## config.mk

```make
export PLATFORM = asap7
export DESIGN_NAME = updown_seq_ctrl_flat
export DESIGN_NICKNAME = d
export VERILOG_FILES = /design/src/rtl/updown_pkg.sv /design/src/rtl/updown_seq_ctrl_if.sv /design/src/rtl/updown_next.sv /design/src/rtl/updown_seq_ctrl.sv /design/src/flat_wrapper.sv
export SDC_FILE = /design/constraint.sdc
export NUM_CORES = 1
export LEC_CHECK = 0
export ABC_AREA = 0
export BUFFER_PORTS_ARGS = -buffer_cell BUFx2_ASAP7_75t_R
export CORE_ASPECT_RATIO = 1.4
export CORE_MARGIN = 1
export CORE_UTILIZATION = 45
export CORNER = WC
export DETAILED_ROUTE_END_ITERATION = 7
export GPL_TIMING_DRIVEN = 1
export PLACE_DENSITY = 0.74
export SKIP_LAST_GASP = 1
export SLEW_MARGIN = 15
export SYNTH_ARGS = -nofsm -noshare
export SYNTH_HDL_FRONTEND = slang
export SYNTH_SLANG_ARGS = --single-unit
```

## constraint.sdc

```tcl
# times in ps, capacitances in fF
create_clock -name clk -period 700 [get_ports clk]
set_input_delay 35 -clock clk [delete_from_list [all_inputs] [get_ports clk]]
set_output_delay 35 -clock clk [all_outputs]
set_load 1 [all_outputs]
```

## src/rtl/updown_pkg.sv

```systemverilog
// rtl/updown_pkg.sv - shared encodings and defaults for the up/down counter family
package updown_pkg;

   localparam logic [1:0] MODE_UPWRAP  = 2'b00;
   localparam logic [1:0] MODE_DNWRAP  = 2'b01;
   localparam logic [1:0] MODE_BOUNCE  = 2'b10;
   localparam logic [1:0] MODE_ILLEGAL = 2'b11;

   localparam logic [1:0] DEF_MODE = MODE_BOUNCE;
   // Default window spans the whole range at any width: lo all-zeros, hi all-ones.
   localparam logic DEF_LO_BIT = 1'b0;
   localparam logic DEF_HI_BIT = 1'b1;

   typedef enum logic [2:0] {
      ST_IDLE,
      ST_LOAD,
      ST_RUN,
      ST_HOLD,
      ST_DONE
   } state_t;

   function automatic logic mode_legal(input logic [1:0] mode);
      return mode != MODE_ILLEGAL;
   endfunction

endpackage

```

## src/rtl/updown_seq_ctrl_if.sv

```systemverilog
// rtl/updown_seq_ctrl_if.sv - valid/ready configuration port of the counter sequencer
interface updown_seq_ctrl_if #(
   parameter int WIDTH = 3,
   parameter int SWW   = 8
);

   logic             cfg_valid;
   logic             cfg_ready;
   logic [WIDTH-1:0] cfg_lo;
   logic [WIDTH-1:0] cfg_hi;
   logic [1:0]       cfg_mode;
   logic [SWW-1:0]   cfg_sweeps;

   modport master (
      output cfg_valid, cfg_lo, cfg_hi, cfg_mode, cfg_sweeps,
      input  cfg_ready
   );

   modport slave (
      input  cfg_valid, cfg_lo, cfg_hi, cfg_mode, cfg_sweeps,
      output cfg_ready
   );

endinterface

```

## src/rtl/updown_next.sv

```systemverilog
// rtl/updown_next.sv - one-step next-value logic for a windowed up/down counter
module updown_next
   import updown_pkg::*;
#(
   parameter int WIDTH = 3
) (
   input  logic [WIDTH-1:0] cnt,
   input  logic             dir,
   input  logic [WIDTH-1:0] lo,
   input  logic [WIDTH-1:0] hi,
   input  logic [1:0]       mode,
   output logic [WIDTH-1:0] next_cnt,
   output logic             next_dir,
   output logic             sweep_evt
);

   always_comb begin
      next_cnt  = cnt;
      next_dir  = dir;
      sweep_evt = 1'b0;
      case (mode)
         MODE_UPWRAP: begin
            if (cnt == hi) begin
               next_cnt  = lo;
               sweep_evt = 1'b1;
            end else begin
               next_cnt = cnt + WIDTH'(1);
            end
         end
         MODE_DNWRAP: begin
            if (cnt == lo) begin
               next_cnt  = hi;
               sweep_evt = 1'b1;
            end else begin
               next_cnt = cnt - WIDTH'(1);
            end
         end
         MODE_BOUNCE: begin
            // Turnaround steps straight to the neighbour so the endpoint is not repeated.
            if (!dir && cnt == hi) begin
               next_cnt  = hi - WIDTH'(1);
               next_dir  = 1'b1;
               sweep_evt = 1'b1;
            end else if (dir && cnt == lo) begin
               next_cnt  = lo + WIDTH'(1);
               next_dir  = 1'b0;
               sweep_evt = 1'b1;
            end else if (!dir) begin
               next_cnt = cnt + WIDTH'(1);
            end else begin
               next_cnt = cnt - WIDTH'(1);
            end
         end
         default: ;
      endcase
   end

endmodule

```

## src/rtl/updown_seq_ctrl.sv

```systemverilog
// rtl/updown_seq_ctrl.sv - config/run sequencer for the windowed up/down counter
module updown_seq_ctrl
   import updown_pkg::*;
#(
   parameter int WIDTH = 3,
   parameter int SWW   = 8
) (
   input  logic             clk,
   input  logic             rst,
   updown_seq_ctrl_if.slave cfg,
   input  logic             start,
   input  logic             pause,
   input  logic             stop,
   output logic [WIDTH-1:0] cnt,
   output logic             dir,
   output logic             busy,
   output logic             done,
   output logic             err
);

   state_t           state, state_nxt;
   logic [WIDTH-1:0] lo_q, hi_q;
   logic [1:0]       mode_q;
   logic [SWW-1:0]   sweeps_q, sweep_cnt;
   logic [WIDTH-1:0] next_cnt;
   logic             next_dir, sweep_evt;
   logic             cfg_fire, cfg_ok, finish, step_en;

   updown_next #(.WIDTH(WIDTH)) u_next (
      .cnt      (cnt),
      .dir      (dir),
      .lo       (lo_q),
      .hi       (hi_q),
      .mode     (mode_q),
      .next_cnt (next_cnt),
      .next_dir (next_dir),
      .sweep_evt(sweep_evt)
   );

   assign cfg_fire = cfg.cfg_valid && (state == ST_IDLE);
   assign cfg_ok   = (cfg.cfg_lo < cfg.cfg_hi) && mode_legal(cfg.cfg_mode);
   assign finish   = sweep_evt && (sweeps_q != '0) && (sweep_cnt + SWW'(1) == sweeps_q);
   assign step_en  = (state == ST_RUN) && !stop && !pause && !finish;

   always_ff @(posedge clk) begin
      if (rst) state <= ST_IDLE;
      else     state <= state_nxt;
   end

   always_comb begin
      state_nxt = state;
      case (state)
         ST_IDLE: if (start) state_nxt = ST_LOAD;
         ST_LOAD: state_nxt = ST_RUN;
         ST_RUN: begin
            if (stop)        state_nxt = ST_IDLE;
            else if (pause)  state_nxt = ST_HOLD;
            else if (finish) state_nxt = ST_DONE;
         end
         ST_HOLD: begin
            if (stop)        state_nxt = ST_IDLE;
            else if (!pause) state_nxt = ST_RUN;
         end
         ST_DONE: state_nxt = ST_IDLE;
         default: state_nxt = ST_IDLE;
      endcase
   end

   always_comb begin
      cfg.cfg_ready = (state == ST_IDLE);
      busy          = (state != ST_IDLE);
      done          = (state == ST_DONE);
   end

   // A rejected offer leaves the stored config untouched.
   always_ff @(posedge clk) begin
      if (rst) begin
         lo_q     <= {WIDTH{DEF_LO_BIT}};
         hi_q     <= {WIDTH{DEF_HI_BIT}};
         mode_q   <= DEF_MODE;
         sweeps_q <= '0;
         err      <= 1'b0;
      end else begin
         err <= cfg_fire && !cfg_ok;
         if (cfg_fire && cfg_ok) begin
            lo_q     <= cfg.cfg_lo;
            hi_q     <= cfg.cfg_hi;
            mode_q   <= cfg.cfg_mode;
            sweeps_q <= cfg.cfg_sweeps;
         end
      end
   end

   always_ff @(posedge clk) begin
      if (rst) begin
         cnt       <= '0;
         dir       <= 1'b0;
         sweep_cnt <= '0;
      end else if (state == ST_LOAD) begin
         cnt       <= (mode_q == MODE_DNWRAP) ? hi_q : lo_q;
         dir       <= (mode_q == MODE_DNWRAP);
         sweep_cnt <= '0;
      end else if (step_en) begin
         cnt <= next_cnt;
         dir <= next_dir;
         if (sweep_evt && sweep_cnt != '1) sweep_cnt <= sweep_cnt + SWW'(1);
      end
   end

endmodule

```

## src/flat_wrapper.sv

```systemverilog
// flat-port wrapper written by rule: the top's interface ports become plain ports
module updown_seq_ctrl_flat import updown_pkg::*;
#(
   parameter int WIDTH = 3,
   parameter int SWW   = 8
)
  (clk, rst, start, pause, stop, cnt, dir, busy, done, err, cfg_cfg_valid, cfg_cfg_lo, cfg_cfg_hi, cfg_cfg_mode, cfg_cfg_sweeps, cfg_cfg_ready);
  updown_seq_ctrl_if #(.WIDTH(WIDTH), .SWW(SWW)) cfg_i ();
  input  logic clk;
  input  logic rst;
  input  logic start;
  input  logic pause;
  input  logic stop;
  output logic [WIDTH-1:0] cnt;
  output logic dir;
  output logic busy;
  output logic done;
  output logic err;
  input wire logic [$bits(cfg_i.cfg_valid)-1:0] cfg_cfg_valid;
  input wire logic [$bits(cfg_i.cfg_lo)-1:0] cfg_cfg_lo;
  input wire logic [$bits(cfg_i.cfg_hi)-1:0] cfg_cfg_hi;
  input wire logic [$bits(cfg_i.cfg_mode)-1:0] cfg_cfg_mode;
  input wire logic [$bits(cfg_i.cfg_sweeps)-1:0] cfg_cfg_sweeps;
  output wire logic [$bits(cfg_i.cfg_ready)-1:0] cfg_cfg_ready;
  assign cfg_i.cfg_valid = cfg_cfg_valid;
  assign cfg_i.cfg_lo = cfg_cfg_lo;
  assign cfg_i.cfg_hi = cfg_cfg_hi;
  assign cfg_i.cfg_mode = cfg_cfg_mode;
  assign cfg_i.cfg_sweeps = cfg_cfg_sweeps;
  assign cfg_cfg_ready = cfg_i.cfg_ready;
  updown_seq_ctrl #(.WIDTH(WIDTH), .SWW(SWW)) u_core (.clk(clk), .rst(rst), .cfg(cfg_i), .start(start), .pause(pause), .stop(stop), .cnt(cnt), .dir(dir), .busy(busy), .done(done), .err(err));
endmodule
```

==> impl_summary.txt, run 1 <==
----------------------------------------------------
[Worst setup path]
  Crit start category ... register
  Kind of cell adding the most delay to the critical path ... simple AND/OR/NAND/NOR gates
  Type of the worst setup path ... register to register
  Worst-path cell with the longest stage delay ... DFFHQNx1_ASAP7_75t_R
  Launch instance of the worst register-to-register path ... u_core.sweep_cnt[0]
  Required @ worst endpoint ... 762 ps
  Worst reg-to-reg path cell count ... 7
  Crit path cell chain ... OR3x1 > OR5x2 > XNOR2x1 > AND3x2 > AO211x2 > OR3x1 > AND3x2
  Reg-to-reg critical path endpoint ... u_core.sweep_cnt[1]
  Critical path peak fanout ... 14
  Arr. time, crit path ... approximately 640 ps
  Minimum setup slack among reg-to-reg paths ... 120 ps
  Delay contributed by the slowest stage of the critical path ... 125 ps
  Buffers & Inverters on Critical Path ... 0
  Type of destination of the critical path ... register

[STA]
  Worst slew pin tran ... 149 ps
  Layout Skew ... 7.39 ps
  Final TNS setup ... 0 ps
  Final-report setup violation count ... 0
  Number of max-slew violations in the final report ... 0
  Max Clk Rate ... 1720 MHz
  RSZ-0062 raised after global routing ... false
  Worst slew margin ... 53.3%
  Count of endpoints failing hold in the final timing report ... 0
  Post-route minimum period ... around 580 ps
  Final period util ... between 80% and 90%

[Global route]
  Maximum number of pins on one net before global-route repair ... 21
  Via count of the first global-routing pass ... 2413
  First-pass GRT wire length ... 1.04 mm
  Total track usage ... 6.49%
  Total overflow reported by the global router ... 0

[Clocking]
  Number of hold buffers added after cts ... 10
  CTS tree ... built
  Quantity of gates resized following cts ... 0
  Clock Path Buffers ... 2
  Clock-pin slew of the registers on the worst-case setup and hold paths ... a little under 50 ps
  H-Tree Depth ... 2
  Clock root buffer ... BUFx2_ASAP7_75t_R
  Inserted Clock Buffers ... 5
  Clock sinks ... 32
  Number of post-CTS setup repair buffers ... 0
  Latest clock arrival within the worst-skew pair ... 77 ps

[Logic synthesis]
  Syn_nets ... 316
  Number of synthesized register bits ... 32
  Synthesized instance count ... 294
  Sequential cell area fraction in the yosys report ... 25.8%
  Distinct cell type count of the synthesized netlist ... 40
  Average footprint of a synthesized cell ... 0.123 um2
  Syn Std Cell Area ... 36.1 um2
  Syn. warnings ... 1
  Async set or reset register ratio after synthesis ... 0%
  Primary FF master, synth ... DFFHQNx1_ASAP7_75t_R

[Run status]
  Result of the run ... complete, no violations

[Place]
  Placer Congestion ... around 0.53
  Count of input and output buffers ... 29
  Cell total after placement ... 368
  HPWL reported at the end of detailed placement ... 487 um

[Drt]
  Aggregate routed wire length ... 612 um
  Detailed-route vias per instance ... 6.44
  Antenna Violating Nets Remaining ... 0
  Remaining design rule violation count ... 0
  Number of optimization iterations in the first detailed-route pass ... 4
  Number of DRC violations after detailed-routing iteration 0 ... 77
  Number of vias in the routed layout ... 2511
  Wire length per cell after detailed routing ... approximately 1.6 um

[Layout]
  Fraction of layout instances using a drive strength above 1 ... 42.4%
  Final #Nets ... ~340
  Antenna cell count ... 0
  Post-synthesis to final-layout area growth ... 9.40%
  Fill count ... 419
  Final Non-Filler Cells ... 390

[Floorplanning]
  Starting density of the core ... 46.9%
  Chip Width ... about 9.6 um
  Floorplan die height ... 12.6 um
  Core Area ... around 77 um2
  Die footprint ... 121 um2
  I/O pin cnt ... 30
  Std cell rows ... 38

[Worst hold path]
  Hold Crit Depth ... 3
  Worst hold path startpoint ... cfg_cfg_valid
  Kind of path behind the tightest hold check ... input pin to register
  Hold Crit Endpoint ... u_core.err

[Pwr]
  Lkg Pwr ... 496 nW
  Worst voltage drop across the vdd grid ... 720 uV
  Power density over cell area ... 2810 mW/mm2

[Run]
  Number of violations of the max-capacitance limit ... 0

----------------------------------------------------
[Yosys cell counts, drive strengths merged (2+ instances only)]
cell type	n	area share (%)
BUF	33	7.8
AO32	2	0.65
AND2	15	3.6
AOI21	4	1.3
OAI21	12	3.9
AND5	2	0.65
MAJ	2	0.73
NAND2	27	6.5
XOR2	6	2.7
OA21	7	2.0
AO221	3	1.2
AO21	15	3.6
OR3	16	3.9
DFFHQN	32	26
AND4	10	2.8
OR2	7	1.8
AND3	22	5.6
NOR2	5	1.2
XNOR2	18	8.0
OA211	15	4.8
OR5	2	0.69
NAND3	2	0.89
OR4	3	0.89
AOI211	6	2.9
INV	21	2.5
[registers in the layout, indices dropped and copies added, names as in the netlist]
| name | count |
|---|---|
| u_core.state | 3 |
| u_core.cnt | 3 |
| u_core.lo_q | 3 |
| u_core.sweeps_q | 8 |
| u_core.sweep_cnt | 8 |
| u_core.dir | 1 |
| u_core.mode_q | 2 |
| u_core.err | 1 |
| u_core.hi_q | 3 |
[worst register-to-register path, stage by stage (launching register included)]
cell and delay, ps:
DFFHQNx1_ASAP7_75t_R 125, OR3x1_ASAP7_75t_R 89, OR5x2_ASAP7_75t_R 109, XNOR2x1_ASAP7_75t_R 25
AND3x2_ASAP7_75t_R 52, AO211x2_ASAP7_75t_R 82, OR3x1_ASAP7_75t_R 44, AND3x2_ASAP7_75t_R 40
[cell usage in the layout (no fill, tap or decap), types with 4 or more instances in the layout]
cell                  netlist  final
DFFHQNx1_ASAP7_75t_R       32     32
AND4x1_ASAP7_75t_R         10     10
AND2x2_ASAP7_75t_R         15     15
AO21x1_ASAP7_75t_R         15     15
AOI211x1_ASAP7_75t_R        6      6
AND3x1_ASAP7_75t_R         16     16
XOR2x2_ASAP7_75t_R          6      6
INVx1_ASAP7_75t_R          21     21
OR3x1_ASAP7_75t_R          16     16
AND3x2_ASAP7_75t_R          6      6
NOR2x1_ASAP7_75t_R          5      5
NAND2x1_ASAP7_75t_R        27     27
OA21x2_ASAP7_75t_R          7      7
OAI21x1_ASAP7_75t_R        12     12
AOI21x1_ASAP7_75t_R         4      4
BUFx2_ASAP7_75t_R          27     50
OA211x2_ASAP7_75t_R        15     15
OR2x2_ASAP7_75t_R           6      6
XNOR2x2_ASAP7_75t_R        17     17
[area by class of cell]
class / instances / area, um2 / share of cell area [%]
flip-flops and latches: 32 / 9.33 / 23.6
multi-input cells: 208 / 23.1 / 58.3
well taps: 76 / 2.22 / 5.60
inverters: 21 / 0.919 / 2.32
clock buffers: 7 / 0.642 / 1.62
clock inverters: 1 / 0.0729 / 0.184
repair buffers: 45 / 3.30 / 8.33
[per-stage QoR]
stage	power (mW)	setup slack (ps)	util (%)	hold slack [ps]	cell area (um2)
2_1_floorplan	0.0822	149	-	51.5	36.1
3_3_place_gp	0.0852	128	49.1	84.2	37.8
3_5_place_dp	0.0855	123	49.1	83.4	37.8
4_1_cts	0.111	121	51.0	0.677	39.2
5_1_grt	0.115	102	51.3	0.511	39.5
6_report	0.111	120	51.3	4.21	39.5
[routing by layer]
layer | wire length (um) | part of all wire, % | track usage (%)
M7 | 0 | 0 | 0
M6 | 0 | 0 | 0
M5 | 23 | 3.8 | 2.67
M4 | 35 | 5.7 | 1.67
M2 | 239 | 39 | 13.9
M3 | 314 | 51 | 13.3
[report_power, final]
group / internal (mW) / leakage [nW] / switching, mW
combinational: 0.0185 / 398 / 0.0157
clock: 0.0119 / 11.0 / 0.0144
sequential: 0.0459 / 86.4 / 0.00417
total: 0.0763 / 496 / 0.0343
[worst max path at each step]
stage	to	slack, ps	cells past startpoint	start
after floorplan	u_core.sweep_cnt[5]	149	10	u_core.sweep_cnt[0]
after global placement	u_core.sweep_cnt[1]	128	7	u_core.sweep_cnt[0]
after detailed placement	u_core.sweep_cnt[1]	123	7	u_core.sweep_cnt[0]
after CTS	u_core.sweep_cnt[4]	121	7	u_core.sweep_cnt[0]
after global routing	u_core.sweep_cnt[1]	102	7	u_core.sweep_cnt[0]
final	u_core.sweep_cnt[1]	120	7	u_core.sweep_cnt[0]
[kinds of logic after synthesis]
kind of cell	count (synthesis)	synth area share [%]
compound gates	70	23.4
flops	32	25.8
xor+xnor	24	10.7
simple gates	112	29.0
buf+inv	54	10.4
fa+ha+maj	2	0.726
No activity file was read; power rests on OpenSTA's default activity.
==> run 2: changes to the inputs <==
--- a/config.mk
+++ b/config.mk
@@ -13,7 +13,7 @@
 export CORNER = WC
 export DETAILED_ROUTE_END_ITERATION = 7
 export GPL_TIMING_DRIVEN = 1
-export PLACE_DENSITY = 0.74
+export PLACE_DENSITY = 0.76
 export SKIP_LAST_GASP = 1
 export SLEW_MARGIN = 15
 export SYNTH_ARGS = -nofsm -noshare
==> constraint.sdc (replaced) <==
# times in ps, capacitances in fF
create_clock -name clk -period 517 [get_ports clk]
set_input_delay 25.85 -clock clk [delete_from_list [all_inputs] [get_ports clk]]
set_output_delay 25.85 -clock clk [all_outputs]
set_load 1 [all_outputs]
==> impl_summary.txt, run 2 (synthesized netlist as in run 1, its figures left out) <==
----------------------------------------------------
[STA]
  Worst slew margin ... 68.6% (+15 points)
  RSZ-0062 raised after global routing ... false
  Number of max-slew violations in the final report ... 0 (unchanged)
  Count of endpoints failing hold in the final timing report ... 0 (unchanged)
  Max Clk Rate ... 2000 MHz (+16%)
  Post-route minimum period ... 499 ps (-81.3 ps)
  Final period util ... 96.5% (+14 points)
  Worst slew pin tran ... 100 ps (-48.8 ps)
  Worst hold margin ... 5.79 ps (+1.59 ps)
  Final-report setup violation count ... 0 (unchanged)
  Layout Skew ... 7.79 ps (+0.395 ps)

[Clocking]
  Clock sinks ... 32 (unchanged)
  H-Tree Depth ... 2 (unchanged)
  Quantity of gates resized following cts ... 0 (unchanged)
  Latest clock arrival within the worst-skew pair ... 79 ps (+2 ps)
  CTS tree ... built
  Inserted Clock Buffers ... 5 (unchanged)
  Number of post-CTS setup repair buffers ... 0 (unchanged)
  Clock-pin slew of the registers on the worst-case setup and hold paths ... 53 ps (+4 ps)
  Clock Path Buffers ... 2 (unchanged)
  Clock root buffer ... BUFx2_ASAP7_75t_R

[Place]
  Standard cell area after detailed placement ... 39.6 um2 (+4.9%)
  Count of input and output buffers ... 29 (unchanged)
  Placer Congestion ... 0.531 (+0.59%)
  HPWL reported at the end of detailed placement ... 529 um (+8.6%)

[Worst setup path]
  Type of the worst setup path ... register to register
  Required @ worst endpoint ... 571 ps (-191 ps)
  Minimum setup slack among reg-to-reg paths ... 18 ps (-102 ps)
  Type of destination of the critical path ... register
  Crit start category ... register
  Arr. time, crit path ... 553 ps (-89 ps)
  Launch instance of the worst register-to-register path ... u_core.sweep_cnt[2]
  Reg-to-reg critical path endpoint ... u_core.cnt[1]
  Worst reg-to-reg path cell count ... 8 (+1)
  Critical path peak fanout ... 6 (-8)

[Drt]
  Number of vias in the routed layout ... 2738 (+9.0%)
  Wire length per cell after detailed routing ... 1.67 um (+6.6%)
  Number of optimization iterations in the first detailed-route pass ... 4 (unchanged)
  Number of DRC violations after detailed-routing iteration 0 ... 62 (-19%)
  Detailed-route vias per instance ... 6.53 (+1.5%)
  Aggregate routed wire length ... 701 um (+15%)
  Antenna Violating Nets Remaining ... 0 (unchanged)
  Remaining design rule violation count ... 0 (unchanged)

[Layout]
  Post-synthesis to final-layout area growth ... 16.9%
  Cell area after layout ... 42.3 um2 (+6.9%)
  Fill count ... 417 (-0.48%)
  Fraction of layout instances using a drive strength above 1 ... 47.2% (+4.9 points)
  Antenna cell count ... 0 (unchanged)
  Commonest non-fill, non-tap cell in the layout ... BUFx2_ASAP7_75t_R
  Final #Nets ... 364 (+8.7%)
  Final standard cell utilization of the core ... 54.9% (+3.5 points)
  Biggest regs ... u_core.sweep_cnt (8), u_core.sweeps_q (8)
  Highest-count cells in the layout ignoring fill and taps ... 78 x BUFx2_ASAP7_75t_R, 32 x DFFHQNx1_ASAP7_75t_R, 27 x NAND2x1_ASAP7_75t_R

[Worst hold path]
  Hold Crit Endpoint ... u_core.err
  Hold Crit Depth ... 3 (unchanged)
  Worst hold path startpoint ... cfg_cfg_mode[1]
  Kind of path behind the tightest hold check ... input pin to register

[Floorplanning]
  Floorplan die height ... 12.6 um (unchanged)
  Die footprint ... 121 um2 (unchanged)
  Starting density of the core ... 46.9% (unchanged)
  Chip Width ... 9.57 um (unchanged)
  Std cell rows ... 38 (unchanged)
  I/O pin cnt ... 30 (unchanged)
  Core Area ... 77.0 um2 (unchanged)

[Pwr]
  Power density over cell area ... 4000 mW/mm2 (+42%)
  Worst voltage drop across the vdd grid ... 1500 uV (+110%)
  Total power ... 0.169 mW (+52%)
  Lkg Pwr ... 549 nW (+11%)

[Global route]
  Via count of the first global-routing pass ... 2550 (+5.7%)
  Maximum number of pins on one net before global-route repair ... 17 (-19%)
  First-pass GRT wire length ... 1.13 mm (+9.2%)
  Total track usage ... 7.14% (+0.65 points)
  Total overflow reported by the global router ... 0 (unchanged)

[Run]
  Number of violations of the max-capacitance limit ... 0 (unchanged)

[Run status]
  Result of the run ... complete, no violations

----------------------------------------------------
[run 2: cell count changes in the layout (fill, tap and decap cells not counted), sizes merged]
cell and change:
BUF +28, AO211 +1
[run 2: how the worst max path moves through the flow]
stage | startpoint | cells past startpoint | endpoint | slack, ps
floorplan | u_core.sweep_cnt[0] | 10 | u_core.sweep_cnt[5] | -19
global placement | u_core.sweep_cnt[2] | 7 | u_core.sweep_cnt[3] | 21
detailed placement | u_core.sweep_cnt[2] | 7 | u_core.sweep_cnt[1] | 12
CTS | u_core.sweep_cnt[2] | 7 | u_core.sweep_cnt[1] | 8
global route | u_core.sweep_cnt[2] | 8 | u_core.cnt[1] | 1
finish | u_core.sweep_cnt[2] | 8 | u_core.cnt[1] | 18
[run 2: power by group]
part           leakage (nW)  switching, mW  internal (mW)
Clock                  19.9         0.0214         0.0299
Combinational           443         0.0247         0.0272
Sequential             86.4        0.00336         0.0621
[run 2: layout make-up]
cell class / count / area [um2] / area share, %
multi-input cells: 209 / 23.4 / 55.4
flip-flops and latches: 32 / 9.33 / 22.1
repair buffers: 73 / 5.32 / 12.6
well taps: 76 / 2.22 / 5.24
clock buffers: 7 / 1.01 / 2.38
inverters: 21 / 0.919 / 2.17
clock inverters: 1 / 0.0729 / 0.172
[run 2: layer usage]
layer  vias to the layer above  track usage, %  routed length [um]
M4                          21            1.84                  49
M1                        1116               -                   -
M5                           0            2.46                  24
M3                         122            15.2                 368
M6                           0               0                   0
M7                           -               0                   0
M2                        1479            15.1                 258
[run 2: what timing repair did]
action	in CTS	in global routing
setup endpoints to repair	0	6
endpoints found under the hold margin	18	0
hold buffers	18	0
[run 2: critical path, cell delays in order, from the launching register on]
cell and delay (ps):
DFFHQNx1_ASAP7_75t_R 91, OR3x1_ASAP7_75t_R 50, BUFx2_ASAP7_75t_R 49, AOI22x1_ASAP7_75t_R 16, OA211x2_ASAP7_75t_R 57, OA211x2_ASAP7_75t_R 67
AO32x1_ASAP7_75t_R 66, AO221x1_ASAP7_75t_R 56, AOI21x1_ASAP7_75t_R 21
[run 2: through the flow]
stage | TNS, ps | worst slack [ps] | cells
4_1_cts | 0 | 7.97 | 418
6_report | 0 | 18.1 | 419
2_1_floorplan | -114 | -19.4 | 294
3_3_place_gp | 0 | 21.2 | 392
3_5_place_dp | 0 | 12.3 | 392
5_1_grt | 0 | 1.25 | 419
==> run 3: changes to the inputs <==
==> constraint.sdc (replaced) <==
# times in ps, capacitances in fF
create_clock -name clk -period 450 [get_ports clk]
set_input_delay 22.5 -clock clk [delete_from_list [all_inputs] [get_ports clk]]
set_output_delay 22.5 -clock clk [all_outputs]
set_load 1 [all_outputs]
==> impl_summary.txt, run 3 (synthesized netlist as in run 1, its figures left out) <==
----------------------------------------------------
[STA]
  Number of max-slew violations in the final report ... 0 (unchanged)
  Post-route minimum period ... 484 ps (-14.7 ps)
  Final-report setup violation count ... 12 (+12)
  Layout Skew ... 10.1 ps (+2.33 ps)
  Max Clk Rate ... 2070 MHz (+3.0%)
  Final period util ... 108% (+11 points)
  Count of endpoints failing hold in the final timing report ... 0 (unchanged)
  Worst Slack Setup Final ... -34.2 ps (-52.3 ps)
  Worst slew margin ... 70.5% (+1.9 points)
  Worst slew pin tran ... 94.3 ps (-6.15 ps)
  Worst hold margin ... 4.86 ps (-0.933 ps)
  RSZ-0062 raised after global routing ... true
  Final TNS setup ... -308 ps (-308 ps)

[Place]
  Placer Congestion ... 0.545 (+2.6%)
  Cell total after placement ... 417 (+6.4%)
  Count of input and output buffers ... 29 (unchanged)
  HPWL reported at the end of detailed placement ... 550 um (+4.0%)

[Worst setup path]
  Crit start category ... register
  Arr. time, crit path ... 541 ps (-12 ps)
  Type of the worst setup path ... register to register
  Minimum setup slack among reg-to-reg paths ... -34 ps (-52 ps)
  Critical path peak fanout ... 5 (-1)
  Type of destination of the critical path ... register
  Required @ worst endpoint ... 507 ps (-64 ps)
  Launch instance of the worst register-to-register path ... u_core.sweep_cnt[0]
  Worst reg-to-reg path cell count ... 7 (-1)
  Reg-to-reg critical path endpoint ... u_core.cnt[1]

[Layout]
  Biggest regs ... u_core.sweep_cnt (8), u_core.sweeps_q (8)
  Sequential cell area ... 9.33 um2 (unchanged)
  Final #Nets ... 396 (+8.8%)
  Final Non-Filler Cells ... 451 (+7.6%)
  Highest-count cells in the layout ignoring fill and taps ... 104 x BUFx2_ASAP7_75t_R, 32 x DFFHQNx1_ASAP7_75t_R, 27 x NAND2x1_ASAP7_75t_R
  Fraction of layout instances using a drive strength above 1 ... 52.0% (+4.8 points)
  Antenna cell count ... 0 (unchanged)
  Combined area of the multi-input logic cells ... 23.4 um2 (about the same)
  Post-synthesis to final-layout area growth ... 24.7%
  Fill count ... 388 (-7.0%)
  Commonest non-fill, non-tap cell in the layout ... BUFx2_ASAP7_75t_R

[Clocking]
  Clock Path Buffers ... 2 (unchanged)
  Clock sinks ... 32 (unchanged)
  Clock-pin slew of the registers on the worst-case setup and hold paths ... 58 ps (+5 ps)
  Clock root buffer ... BUFx2_ASAP7_75t_R
  Inserted Clock Buffers ... 5 (unchanged)
  Latest clock arrival within the worst-skew pair ... 81 ps (+2 ps)
  H-Tree Depth ... 2 (unchanged)
  CTS tree ... built

[Pwr]
  Worst voltage drop across the vdd grid ... 1750 uV (+17%)
  Power density over cell area ... 4690 mW/mm2 (+17%)
  Total power ... 0.212 mW (+25%)
  Lkg Pwr ... 612 nW (+11%)

[Floorplanning]
  Chip Width ... 9.57 um (unchanged)
  Die footprint ... 121 um2 (unchanged)
  Core Area ... 77.0 um2 (unchanged)
  Starting density of the core ... 46.9% (unchanged)
  I/O pin cnt ... 30 (unchanged)
  Floorplan die height ... 12.6 um (unchanged)
  Std cell rows ... 38 (unchanged)

[Drt]
  Detailed-route vias per instance ... 6.41 (-1.9%)
  Aggregate routed wire length ... 735 um (+4.9%)
  Wire length per cell after detailed routing ... 1.63 um (-2.6%)
  Remaining design rule violation count ... 0 (unchanged)
  M3 wire length ... 382 um (+3.8%)
  Number of vias in the routed layout ... 2890 (+5.6%)
  Number of DRC violations after detailed-routing iteration 0 ... 61 (-1.6%)
  Antenna Violating Nets Remaining ... 0 (unchanged)
  Highest routed metal layer ... M5
  M4 routed WL ... 49 um (unchanged)
  DRT M2 WL ... 270 um (+4.7%)
  Number of optimization iterations in the first detailed-route pass ... 6 (+2)

[Worst hold path]
  Hold Crit Depth ... 3 (unchanged)
  Hold Crit Endpoint ... u_core.hi_q[1]
  Kind of path behind the tightest hold check ... input pin to register
  Worst hold path startpoint ... cfg_cfg_hi[1]

[Global route]
  Via count of the first global-routing pass ... 2742 (+7.5%)
  First-pass GRT wire length ... 1.21 mm (+7.1%)
  Total overflow reported by the global router ... 0 (unchanged)
  Maximum number of pins on one net before global-route repair ... 19 (+2)
  Total track usage ... 7.68% (+0.54 points)

[Run status]
  Violated checks ... negative setup slack
  Result of the run ... finished with violations

[Run]
  Number of violations of the max-capacitance limit ... 0 (unchanged)

----------------------------------------------------
run 3: cell types whose count changed in the layout (fill, tap and decap cells not counted):
cell / before / now
BUFx24_ASAP7_75t_R: 1 / 2
INVx5_ASAP7_75t_R: 0 / 1
BUFx6f_ASAP7_75t_R: 0 / 2
AND3x1_ASAP7_75t_R: 16 / 15
AND3x2_ASAP7_75t_R: 5 / 6
BUFx2_ASAP7_75t_R: 78 / 104
INVx3_ASAP7_75t_R: 1 / 0
BUFx10_ASAP7_75t_R: 1 / 0
BUFx3_ASAP7_75t_R: 0 / 4
run 3: cell type report:
cell class                 instances  area share [%]
clock buffer                       7            2.75
tap                               76            4.92
timing repair buffer             105            17.4
inverter                          21            2.04
multi-input combinational        209            51.9
clock inverter                     1           0.226
sequential                        32            20.7
run 3: power by group:
group	leakage (nW)	internal, mW	switching, mW	total (mW)
clock network	26.3	0.0449	0.0263	0.0712
logic	499	0.0350	0.0302	0.0657
registers	86.4	0.0713	0.00326	0.0747
total	612	0.151	0.0597	0.212
run 3: timing repair:
action	in CTS	in global routing
cloned	1	0
endpoints found under the hold margin	21	6
resized for setup	2	0
endpoints found under the setup margin	13	14
pin swaps	5	0
hold buffers	17	6
setup buffers	0	2
run 3: critical path, stage by stage (launching register included):
cell                  delay (ps)
DFFHQNx1_ASAP7_75t_R          93
OR3x1_ASAP7_75t_R             64
OR5x2_ASAP7_75t_R             87
XNOR2x1_ASAP7_75t_R           38
AND3x4_ASAP7_75t_R            43
AO32x1_ASAP7_75t_R            57
AO221x1_ASAP7_75t_R           55
AOI21x1_ASAP7_75t_R           22
run 3: per-layer routing:
metal,GRT usage [%],vias up
M1,-,1180
M2,16.3,1545
M3,16.3,136
M4,1.56,29
M5,2.94,0
M6,0,0
M7,0,-
run 3: through the flow:
stage               cell area [um2]  utilization [%]  setup slack, ps
detailed placement             41.7             54.1            -47.4
global placement               41.7             54.1            -39.2
CTS                            44.5             57.8            -34.4
global route                   45.1             58.5            -55.2
floorplan                      36.2                -            -85.7
finish                         45.1             58.5            -34.2
run 3: worst max-delay path by stage:
| stage | cells past startpoint | from | end |
|---|---|---|---|
| after detailed placement | 8 | u_core.sweep_cnt[0] | u_core.sweep_cnt[3] |
| after global placement | 8 | u_core.sweep_cnt[0] | u_core.sweep_cnt[3] |
| after floorplan | 10 | u_core.sweep_cnt[0] | u_core.sweep_cnt[5] |
| after global routing | 7 | u_core.sweep_cnt[0] | u_core.cnt[1] |
| final | 7 | u_core.sweep_cnt[0] | u_core.cnt[1] |
| after CTS | 7 | u_core.sweep_cnt[0] | u_core.cnt[1] |
